**src/rtl/serial_tx_fifo.sv**
```systemverilog
// Memory-mapped console transmitter: CPU stores fill a byte FIFO that an 8N1 UART
// engine drains onto tx; a status word exposes busy/full/empty/overflow for polling.
module serial_tx_fifo #(
    parameter int unsigned CLKS_PER_BIT = 434,
    parameter int unsigned DEPTH        = 16
) (
    input  logic        clock,
    input  logic        reset,
    input  logic        sel,
    input  logic        we,
    input  logic        re,
    input  logic [3:0]  addr,
    input  logic [31:0] din,
    output logic [31:0] dout,
    output logic        tx
);

    localparam int unsigned PTR_W  = (DEPTH > 1) ? $clog2(DEPTH) : 1;
    localparam int unsigned CNT_W  = PTR_W + 1;
    localparam int unsigned BAUD_W = (CLKS_PER_BIT > 1) ? $clog2(CLKS_PER_BIT) : 1;

    typedef enum logic [1:0] {
        IDLE  = 2'd0,
        START = 2'd1,
        DATA  = 2'd2,
        STOP  = 2'd3
    } state_t;

    state_t             state, state_nxt;
    logic [BAUD_W-1:0]  baud_cnt, baud_nxt;
    logic [2:0]         bit_idx, bit_nxt;
    logic [7:0]         shift, shift_nxt;
    logic               tx_nxt;

    logic [7:0]         mem [DEPTH];
    logic [PTR_W-1:0]   rd_ptr, wr_ptr, rd_ptr_nxt, wr_ptr_nxt;
    logic [CNT_W-1:0]   count, count_nxt;
    logic               overflow, overflow_nxt;

    logic               push_req, push_acc, ctrl_wr, pop;
    logic               empty, full, busy, baud_end;
    logic               unused_bits;

    // Bus decode and status flags
    assign push_req = sel & we & (addr == 4'h0);
    assign ctrl_wr  = sel & we & (addr == 4'h4);
    assign empty    = (count == CNT_W'(0));
    assign full     = (count == CNT_W'(DEPTH));
    assign busy     = (state != IDLE) | ~empty;
    assign baud_end = (baud_cnt == BAUD_W'(CLKS_PER_BIT - 1));
    assign dout     = {28'b0, overflow, full, empty, busy};

    // Reads are side-effect free and only the low data byte is stored
    assign unused_bits = ^{re, din[31:8]};

    // UART framing: next-state and datapath updates
    always_comb begin
        state_nxt = state;
        baud_nxt  = baud_end ? BAUD_W'(0) : baud_cnt + BAUD_W'(1);
        bit_nxt   = bit_idx;
        shift_nxt = shift;
        tx_nxt    = tx;
        pop       = 1'b0;
        case (state)
            IDLE: begin
                baud_nxt = BAUD_W'(0);
                if (!empty) begin
                    pop       = 1'b1;
                    shift_nxt = mem[rd_ptr];
                    tx_nxt    = 1'b0;
                    state_nxt = START;
                end else begin
                    tx_nxt = 1'b1;
                end
            end
            START: begin
                if (baud_end) begin
                    tx_nxt    = shift[0];
                    bit_nxt   = 3'd0;
                    state_nxt = DATA;
                end
            end
            DATA: begin
                if (baud_end) begin
                    if (bit_idx == 3'd7) begin
                        tx_nxt    = 1'b1;
                        state_nxt = STOP;
                    end else begin
                        tx_nxt    = shift[1];
                        shift_nxt = {1'b0, shift[7:1]};
                        bit_nxt   = bit_idx + 3'd1;
                    end
                end
            end
            STOP: begin
                if (baud_end) begin
                    // Chain straight into the next start bit when more data waits
                    if (!empty) begin
                        pop       = 1'b1;
                        shift_nxt = mem[rd_ptr];
                        tx_nxt    = 1'b0;
                        state_nxt = START;
                    end else begin
                        state_nxt = IDLE;
                    end
                end
            end
            default: begin
                state_nxt = IDLE;
                tx_nxt    = 1'b1;
            end
        endcase
    end

    // FIFO bookkeeping; a pop on the same edge frees the slot a full push needs
    always_comb begin
        push_acc     = push_req & (~full | pop);
        wr_ptr_nxt   = wr_ptr + PTR_W'(push_acc);
        rd_ptr_nxt   = rd_ptr + PTR_W'(pop);
        count_nxt    = count + CNT_W'(push_acc) - CNT_W'(pop);
        overflow_nxt = overflow;
        if (push_req && !push_acc) begin
            overflow_nxt = 1'b1;
        end else if (ctrl_wr && din[0]) begin
            overflow_nxt = 1'b0;
        end
    end

    // FSM state and serial datapath registers
    always_ff @(posedge clock) begin
        if (reset) begin
            state    <= IDLE;
            baud_cnt <= BAUD_W'(0);
            bit_idx  <= 3'd0;
            shift    <= 8'd0;
            tx       <= 1'b1;
        end else begin
            state    <= state_nxt;
            baud_cnt <= baud_nxt;
            bit_idx  <= bit_nxt;
            shift    <= shift_nxt;
            tx       <= tx_nxt;
        end
    end

    // FIFO control registers
    always_ff @(posedge clock) begin
        if (reset) begin
            rd_ptr   <= PTR_W'(0);
            wr_ptr   <= PTR_W'(0);
            count    <= CNT_W'(0);
            overflow <= 1'b0;
        end else begin
            rd_ptr   <= rd_ptr_nxt;
            wr_ptr   <= wr_ptr_nxt;
            count    <= count_nxt;
            overflow <= overflow_nxt;
        end
    end

    // FIFO storage, no reset needed: contents are qualified by count
    always_ff @(posedge clock) begin
        if (push_acc) begin
            mem[wr_ptr] <= din[7:0];
        end
    end

endmodule

```
**config.mk**
```make
export PLATFORM = asap7
export DESIGN_NAME = serial_tx_fifo
export DESIGN_NICKNAME = d
export VERILOG_FILES = /design/src/rtl/serial_tx_fifo.sv
export SDC_FILE = /design/constraint.sdc
export NUM_CORES = 1
export LEC_CHECK = 0
export ABC_AREA = 0
export BUFFER_PORTS_ARGS = -buffer_cell BUFx2_ASAP7_75t_R
export CAP_MARGIN = 20
export CORE_MARGIN = 3
export CORE_UTILIZATION = 55
export CORNER = BC
export CTS_CLUSTER_SIZE = 30
export DETAILED_ROUTE_END_ITERATION = 10
export PLACE_DENSITY = 0.85
export SLEW_MARGIN = 25
export SYNTH_ARGS = -nofsm -noshare
export SYNTH_HDL_FRONTEND = slang
export SYNTH_SLANG_ARGS = --single-unit
```
**constraint.sdc**
```tcl
# times in ps, capacitances in fF
create_clock -name clock -period 602 [get_ports clock]
set_clock_uncertainty 5 [all_clocks]
set_input_delay 90.3 -clock clock [delete_from_list [all_inputs] [get_ports clock]]
set_output_delay 90.3 -clock clock [all_outputs]
set_load 10 [all_outputs]
```
==> impl_metrics.toml, run 1 <==
[run_status]
status = "complete, no violations"

[global_routing]
grt_pass1_wl_mm = 3.49
grt_max_degree = 68
overflow = 0
grt_usage_pct = 6.09
grt_pass1_vias = 7005

[synth]
synthCells = 953
synthMostInstantiatedCell = "NAND2x1"
yosys.cell_types.count = 36
ys_warn_count = 1
synth_seq_cells = 165
synth_commonest_cells = "191 x NAND2x1, 165 x DFFHQNx1, 113 x OA21x2, 84 x INVx1, 78 x BUFx2"
synthFlopType = "DFFHQNx1"
synth_area_leaders = "DFFHQNx1 40%, NAND2x1 14%, OA21x2 9.5%, OA211x2 6.3%, BUFx2 4.7%"
syn_avg_cell_area_um2 = 0.127
async_flop_share_pct = 0
netlist.area_leader.share_pct = 39.8
yosysSeqAreaShare_pct = 39.8
netlist_area_um2 = 121
yosys.area.top_type = "DFFHQNx1"

[clock_tree]
htreeDepth = 4
cts_setup_buffers = 0
clkTransAtPathRegs_ps = 14
cts_buffers = 17
clock_latency_ps = 64
clockBufferDepth = 2
post_cts_resized = 0
cts_hold_buf = 0
cts_tree = "built"
cts_root_buf = "BUFx4"
clock-sinks = 165

[die]
initial_core_util_pct = 56.1
die-area_um2 = 434
rows = 54
die_h_um = 20.8
die_w_um = 20.8
core_um2 = 216
io_pins = 74

[sta]
finalCritPeriodShare_pct = 68.6
max_slew.worst_pin.slew_ps = 231
rsz0062_at_grt = "false"
finalHoldViolCount = 0
slew_viol_final = 0
fin_tns_setup_ps = 0
setup_viol = 0
fmax_ghz = 2.42
period_needed_ps = 413
slew_headroom_pct = 27.7
fin_hold_ws_ps = 31.8

[min_path]
hold_depth = 1
hp-class = "reg2reg"
worstHoldStart = "bit_idx[2]"
hold_end = "bit_idx[2]"

[critical_path]
cp_num_buf_inv = 2
crit_fanout = 16
worst_path_max_delay_cell = "AND4x1"
reg2reg_slack_ps = 221
path_class = "reg2out"
cpPeakStageDelay_ps = 78
ff2ff_path_depth = 11
startpoint_type = "flip-flop"
path_cells = "AND4x1, NAND2x1, INVx1, BUFx2"
worst_ep_required_time_ps = 507
cp_data_arrival_time_ps = 318
critPathLaunch = "count[1]"
r2r_end = "count[4]"
path_delay_family = "simple AND/OR/NAND/NOR gates"
critPathCaptureType = "output port"
r2r-start = "count[1]"

[route]
routed_wl_mm = 2.20
ant_nets = 0
drtPass1Iterations = 4
first_iter_violations = 221
avgViaCountPerCell = 7.48
drc = 0
vias = 7855
wire_per_inst_um = 2.09

[cells_and_area]
fillers = 1049
seqCellArea_um2 = 48.1
nets = 971
fin_area_um2 = 126
antenna_cells = 0
drive_gt1_share_pct = 30.6
multi_input_area_um2 = 61.6
areaGrowthSynthToFinish_pct = 3.78

[placement]
globalplace.congestion = 0.560
dp_hpwl_mm = 1.49
io_buffers = 20
placed_area_um2 = 119

[power_and_ir_drop]
switchingPower_uw = 459
fin_total_pwr_uw = 1400
switching_share_pct = 32.7
ir_drop_v = 0.00391
pwr-share-clk_pct = 30.8
p_int_uw = 943
power.density_nw_per_um2 = 11200
pwr-share-comb_pct = 32.4
power_leakage_uw = 0.0843
sequentialPowerShare_pct = 36.8

[run]
cap_violations = 0
area by class of cell:
class / count / area share [%]
multi-input combinational: 611 / 49.1
sequential: 165 / 38.4
clock buffer: 26 / 4.44
inverter: 84 / 2.93
tap: 108 / 2.51
timing repair buffer: 22 / 1.30
tie: 28 / 0.976
clock inverter: 6 / 0.430
registers in the layout, summed over array words and instances (netlist names):
name      count
mem         128
baud_cnt      9
shift         8
count         5
rd_ptr        4
wr_ptr        4
bit_idx       3
state         2
overflow      1
tx            1
layer usage:
metal | wire length (µm) | GRT usage, % | vias to the layer above | share of wire (%)
M1 | - | - | 3116 | -
M3 | 1080 | 12.1 | 417 | 49
M6 | 0 | 0 | 0 | 0
M7 | 0 | 0 | - | 0
M4 | 235 | 1.79 | 57 | 11
M2 | 822 | 14.2 | 4263 | 37
M5 | 56 | 1.40 | 2 | 2.5
worst max-delay path by stage:
stage                     endpoint  slack, ps  depth (start not counted)
after CTS                  dout[1]        188                          4
after floorplan           count[4]        274                         12
after global routing       dout[1]        177                          4
after detailed placement  count[4]        223                         11
after global placement    count[4]        225                         11
final                      dout[1]        189                          4
power groups by stage:
stage	logic (µW)	clock network (µW)	registers, µW
final	454	432	516
after floorplan	461	0	494
after CTS	452	433	517
after global routing	471	445	519
after detailed placement	449	0	530
after global placement	449	0	530
cells by family (layout without fill, tap and decap cells):
family | after synthesis | count (layout) | synth area share (%)
simple gates | 343 | 343 | 25.3
compound gates | 258 | 258 | 24.3
buf+inv | 176 | 138 | 9.26
flops | 165 | 165 | 39.8
xor+xnor | 9 | 9 | 1.22
fa+ha+maj | 1 | 1 | 0.169
other cells | 1 | 28 | 0.0362
cell usage in the layout, fill, tap and decap left out, types with 3 or more instances in the layout:
cell type,count
OR5x1,4
BUFx10,16
NOR2x1,20
NAND2x1,191
OR2x2,10
OR3x1,32
INVx3,3
OA33x2,7
DFFHQNx1,163
OA21x2,113
AOI21x1,4
XNOR2x2,6
AND3x1,55
INVx1,84
AND4x1,5
BUFx24,3
OA211x2,65
BUFx2,21
AND2x2,12
OAI21x1,6
TIELOx1,28
AO21x1,40
OR4x1,9
AO221x1,7
AO31x2,13
BUFx4f,3
metrics by stage:
| stage | utilization, % | std cells | setup slack, ps |
|---|---|---|---|
| 2_1_floorplan | - | 980 | 274 |
| 3_3_place_gp | 55.4 | 1018 | 225 |
| 3_5_place_dp | 55.4 | 1018 | 223 |
| 4_1_cts | 58.2 | 1050 | 188 |
| 5_1_grt | 58.2 | 1050 | 177 |
| 6_report | 58.2 | 1050 | 189 |
Power figures use the tool's default switching activity.
==> run 2, diff against run 1 <==
- ABC_AREA: 0 -> 1
- PLACE_DENSITY: 0.85 -> 0.88
- clock period: 602 -> 340 ps (I/O delays scaled with it)
==> run 2 against run 1 <==
Net effect:
- combinational power grew 100%
- register-to-register slack lost 180 ps
- worst setup slack lost 150 ps
- clock power grew 70%
- cell count grew 12%
- sequential share of layout area shrank 3.1 points
- worst hold slack lost 25 ps
- via count grew 12%
- area after synthesis grew 6.6%
- synthesized cell count grew 12%
- core utilization grew 1.9 points
- power grew 78%
==> impl_metrics.toml, run 2 <==
[run_status]
status = "complete, no violations"

[route]
routed_wl_mm = 2.71
ant_nets = 0
wire_per_inst_um = 2.30
drtPass1Iterations = 4
first_iter_violations = 143
avgViaCountPerCell = 7.49
drc = 0
vias = 8831

[critical_path]
path_class = "reg2reg"
r2r-start = "state[0]"
worst_path_max_delay_cell = "NAND3x1"
critPathLaunch = "state[0]"
critPathCaptureType = "flip-flop"
cp_data_arrival_time_ps = 341
worst_ep_required_time_ps = 384
cpPeakStageDelay_ps = 58
path_cells = "INVx1, NAND2x1, NAND2x2, AOI21x1, NAND2x2, AOI21x1, NAND3x1, BUFx6f, OAI21x1, OAI21x1"
crit_fanout = 14
startpoint_type = "flip-flop"

[synth]
synth_seq_cells = 165
yosys.area.top_type = "DFFHQNx1"
synth_commonest_cells = "165 x DFFHQNx1, 164 x AO21x1, 153 x OAI21x1, 150 x NOR2x1, 116 x INVx1"
synthMostInstantiatedCell = "DFFHQNx1"
yosysSeqAreaShare_pct = 37.3
ys_warn_count = 1
async_flop_share_pct = 0
synthFlopType = "DFFHQNx1"
synthCells = 1068
yosys.cell_types.count = 27
synth_area_leaders = "DFFHQNx1 37%, OAI21x1 14%, AO21x1 11%, NOR2x1 10%, OA21x2 5.6%"
syn_avg_cell_area_um2 = 0.121
netlist_area_um2 = 129
netlist.area_leader.share_pct = 37.3

[sta]
max_slew.worst_pin.slew_ps = 154
fmax_ghz = 3.36
slew_viol_final = 0
rsz0062_at_grt = "false"
finalCritPeriodShare_pct = 87.5
slew_headroom_pct = 52.0
period_needed_ps = 298
fin_tns_setup_ps = 0
finalHoldViolCount = 0
setup_viol = 0

[cells_and_area]
multi_input_area_um2 = 68.7
fillers = 1050
drive_gt1_share_pct = 17.1
reg_top3 = "mem x128, baud_cnt x9, shift x8"
seqCellArea_um2 = 48.1
areaGrowthSynthToFinish_pct = 5.82
antenna_cells = 0
largest_reg_flops = 128
largest-register = "mem"
final_cell_mix = "165 x DFFHQNx1, 164 x AO21x1, 153 x OAI21x1, 150 x NOR2x1, 116 x INVx1"
layout_commonest_cell = "DFFHQNx1"
nets = 1098

[placement]
globalplace.congestion = 0.556
io_buffers = 20
dp_hpwl_mm = 1.78

[global_routing]
grt_pass1_wl_mm = 4.18
grt_pass1_vias = 7996
overflow = 0
grt_max_degree = 66
grt_usage_pct = 7.10

[power_and_ir_drop]
fin_total_pwr_uw = 2490
power.density_nw_per_um2 = 18300
ir_drop_v = 0.0104
power_leakage_uw = 0.0825

[clock_tree]
cts_tree = "built"
cts_root_buf = "BUFx4"
cts_hold_buf = 0
clockBufferDepth = 2
clock-sinks = 165
htreeDepth = 4
cts_buffers = 17
clock_latency_ps = 67
cts_setup_buffers = 0
clkTransAtPathRegs_ps = 16
post_cts_resized = 0

[die]
io_pins = 74
core_um2 = 227
die_w_um = 21.3
die-area_um2 = 454
die_h_um = 21.3
initial_core_util_pct = 56.8
rows = 55

[run]
cap_violations = 0

[min_path]
worstHoldStart = "din[3]"
hp-class = "in2reg"
==> run 2: cell count changes in the layout (fill, tap and decap cells not counted), moves of 10 or more <==
cell and delta:
OA21x2 -42, NAND2x1 -149, NAND2x2 +10, AOI21x1 +25
AND3x1 -31, INVx1 +32, OAI21x1 +147, OR3x1 -31
NOR2x1 +130, BUFx3 +11, AO21x1 +124, AO31x2 -13
OA211x2 -64
==> run 2: cells by family (layout without fill, tap and decap cells) <==
group,Yosys count,count (layout),share of synthesized area (%)
AOI/OAI and AO/OA,422,422,33.8
and+or+nand+nor,264,264,19.0
buffers and inverters,213,187,9.43
DFF,165,165,37.3
xor gates and xnor gates,2,2,0.249
adders and majority gates,1,1,0.158
other,1,28,0.0339
==> run 2: final timing paths <==
path / slack (ps) / endpoint / cells past startpoint
worst min register to register: 37 / mem[14][6] / 3
worst min-delay path: 6 / mem[11][3] / 3
worst max register to register: 42 / mem[14][6] / 10
worst max-delay path: 42 / mem[14][6] / 10
==> run 2: metal layers <==
layer | vias to the layer above | track usage (%) | wire, µm
M1 | 3412 | - | -
M2 | 4699 | 15.9 | 925
M3 | 648 | 14.5 | 1340
M4 | 72 | 2.34 | 373
M5 | 0 | 1.55 | 75
M6 | 0 | 0 | 0
M7 | - | 0 | 0
==> run 2: worst max-delay path: cells and delay by family (launching register included) <==
kind	cells	cell delay, ps
AO/OA/AOI/OAI	4	61
buffers and inverters	2	48
flip-flops	1	46
AND/OR/NAND/NOR	4	112
==> run 2: layout make-up <==
cell class / instances / share of cell area [%]
well taps: 110 / 2.35
tie cells: 28 / 0.897
clock buffers: 21 / 3.33
repair buffers: 38 / 2.44
clock inverters: 11 / 1.67
inverters: 117 / 3.76
flip-flops and latches: 165 / 35.3
multi-input cells: 689 / 50.3
==> run 2: metrics by stage <==
| step | utilization, % | cell area (µm²) | hold WS, ps | cells | setup WS [ps] |
|---|---|---|---|---|---|
| final | 60.1 | 136 | 6.49 | 1179 | 42.4 |
| after global routing | 60.1 | 136 | 3.62 | 1179 | 30.4 |
| after CTS | 60.1 | 136 | 6.48 | 1179 | 46.6 |
| after detailed placement | 57.1 | 130 | 37.0 | 1147 | 45.5 |
| after global placement | 57.1 | 130 | 36.8 | 1147 | 50.2 |
| after floorplan | - | 130 | 36.1 | 1095 | 80.4 |
==> run 2: power breakdown <==
part	switching, µW	internal [µW]
logic	542	367
registers	34.6	812
clock network	328	408
total	905	1590
==> run 3, diff against run 2 <==
- BUFFER_PORTS_ARGS: -buffer_cell BUFx2_ASAP7_75t_R -> -buffer_cell BUFx4_ASAP7_75t_R
==> run 3 against run 2 <==
Net effect:
- critical path depth is the same
- sequential power is essentially flat
- combinational power grew 1%
- sequential share of layout area grew 0.094 points
- worst hold slack lost 5.5 ps
- core utilization shrank 0.16 points
- routed wire length grew 1.8%
- clock-buffer cell count shrank 1
- critical endpoint is now mem[2][2]
==> impl_metrics.toml, run 3 (synthesis results as in run 2) <==
[cells_and_area]
areaGrowthSynthToFinish_pct = 5.54
reg_top3 = "mem x128, baud_cnt x9, shift x8"
drive_gt1_share_pct = 17.0
fillers = 1103
utilization_pct = 60.0
antenna_cells = 0
nets = 1097
largest_reg_flops = 128
layout_commonest_cell = "DFFHQNx1"
fin_area_um2 = 136
final_cell_mix = "165 x DFFHQNx1, 164 x AO21x1, 153 x OAI21x1, 150 x NOR2x1, 116 x INVx1"
seqCellArea_um2 = 48.1
largest-register = "mem"
multi_input_area_um2 = 68.7

[sta]
slew_viol_final = 0
max_slew.worst_pin.slew_ps = 208
period_needed_ps = 297
finalHoldViolCount = 0
rsz0062_at_grt = "false"
finalCritPeriodShare_pct = 87.3
fin_tns_setup_ps = 0
fmax_ghz = 3.37
slew_headroom_pct = 35.1
setup_viol = 0

[min_path]
hp-class = "in2reg"
hold_depth = 2

[global_routing]
overflow = 0
grt_pass1_vias = 8021
grt_max_degree = 66
grt_pass1_wl_mm = 4.26
grt_usage_pct = 7.27

[placement]
io_buffers = 20
globalplace.congestion = 0.566
placed_area_um2 = 130
dp_hpwl_mm = 1.80

[critical_path]
worst_ep_required_time_ps = 386
cp_data_arrival_time_ps = 343
r2r_end = "mem[2][2]"
startpoint_type = "flip-flop"
r2r-start = "state[0]"
ff2ff_path_depth = 10
path_class = "reg2reg"
crit_end = "mem[2][2]"
critPathCaptureType = "flip-flop"
critPathLaunch = "state[0]"
crit_fanout = 9
reg2reg_slack_ps = 43

[die]
rows = 55
initial_core_util_pct = 56.8
core_um2 = 227
die_w_um = 21.3
die-area_um2 = 454
io_pins = 74
die_h_um = 21.3

[route]
drc = 0
avgViaCountPerCell = 7.55
routed_wl_mm = 2.76
drtPass1Iterations = 4
wire_per_inst_um = 2.34
first_iter_violations = 187
ant_nets = 0
vias = 8893

[clock_tree]
clkTransAtPathRegs_ps = 13
clock_latency_ps = 68
cts_buffers = 17
cts_tree = "built"
cts_setup_buffers = 0
cts_root_buf = "BUFx4"
clock-sinks = 165
htreeDepth = 4
post_cts_resized = 0
cts_hold_buf = 0
clockBufferDepth = 2

[run]
cap_violations = 0

[power_and_ir_drop]
power.density_nw_per_um2 = 18100
power_leakage_uw = 0.0825
ir_drop_v = 0.00905

[run_status]
status = "complete, no violations"
-- run 3: power breakdown --
group          leakage (µW)  internal [µW]  switching [µW]
clock               0.00503            374             329
sequential           0.0244            812            34.7
combinational        0.0530            375             543
-- run 3: how the worst min path moves through the flow --
stage                 endpoint        from  slack (ps)
finish                state[0]       reset           1
detailed placement  mem[12][2]  mem[12][2]          37
CTS                   state[0]       reset           3
global placement    mem[12][6]  mem[12][6]          37
global route          shift[7]       reset        0.06
floorplan           mem[12][0]  mem[12][0]          36
-- run 3: worst max-delay path, stage by stage (launching register included) --
cell      delay, ps
DFFHQNx1         46
INVx1            16
NAND2x1          19
NAND2x2          13
AOI21x1          13
NAND2x2          22
AOI21x1          29
NAND3x1          55
BUFx3            35
OAI21x1          12
OAI21x1           7
-- run 3: area by class of cell --
type                            instances  area share (%)
Clock buffer                           20            3.05
Clock inverter                         12            1.41
Inverter                              117            3.77
Multi-Input combinational cell        689            50.4
Sequential cell                       165            35.3
Tap cell                              110            2.36
Tie cell                               28           0.900
Timing Repair Buffer                   37            2.72
-- run 3: per-stage QoR --
stage / power, µW / cells / worst slack (ps) / hold WS [ps]
final: 2470 / 1178 / 43.3 / 1.00
after CTS: 2460 / 1178 / 47.6 / 2.98
after global placement: 1770 / 1146 / 51.1 / 36.9
after detailed placement: 1780 / 1146 / 48.6 / 37.0
after floorplan: 1700 / 1095 / 80.4 / 36.1
after global routing: 2530 / 1178 / 35.3 / 0.0602
-- run 3: layer usage --
layer | wire length, µm | GRT usage (%) | vias up | share of wire (%)
M2 | 920 | 16.3 | 4767 | 33
M6 | 0 | 0 | 0 | 0
M4 | 403 | 2.34 | 79 | 15
M3 | 1350 | 14.8 | 637 | 49
M7 | 0 | 0 | - | 0
M5 | 82 | 1.71 | 0 | 3.0
M1 | - | - | 3410 | -
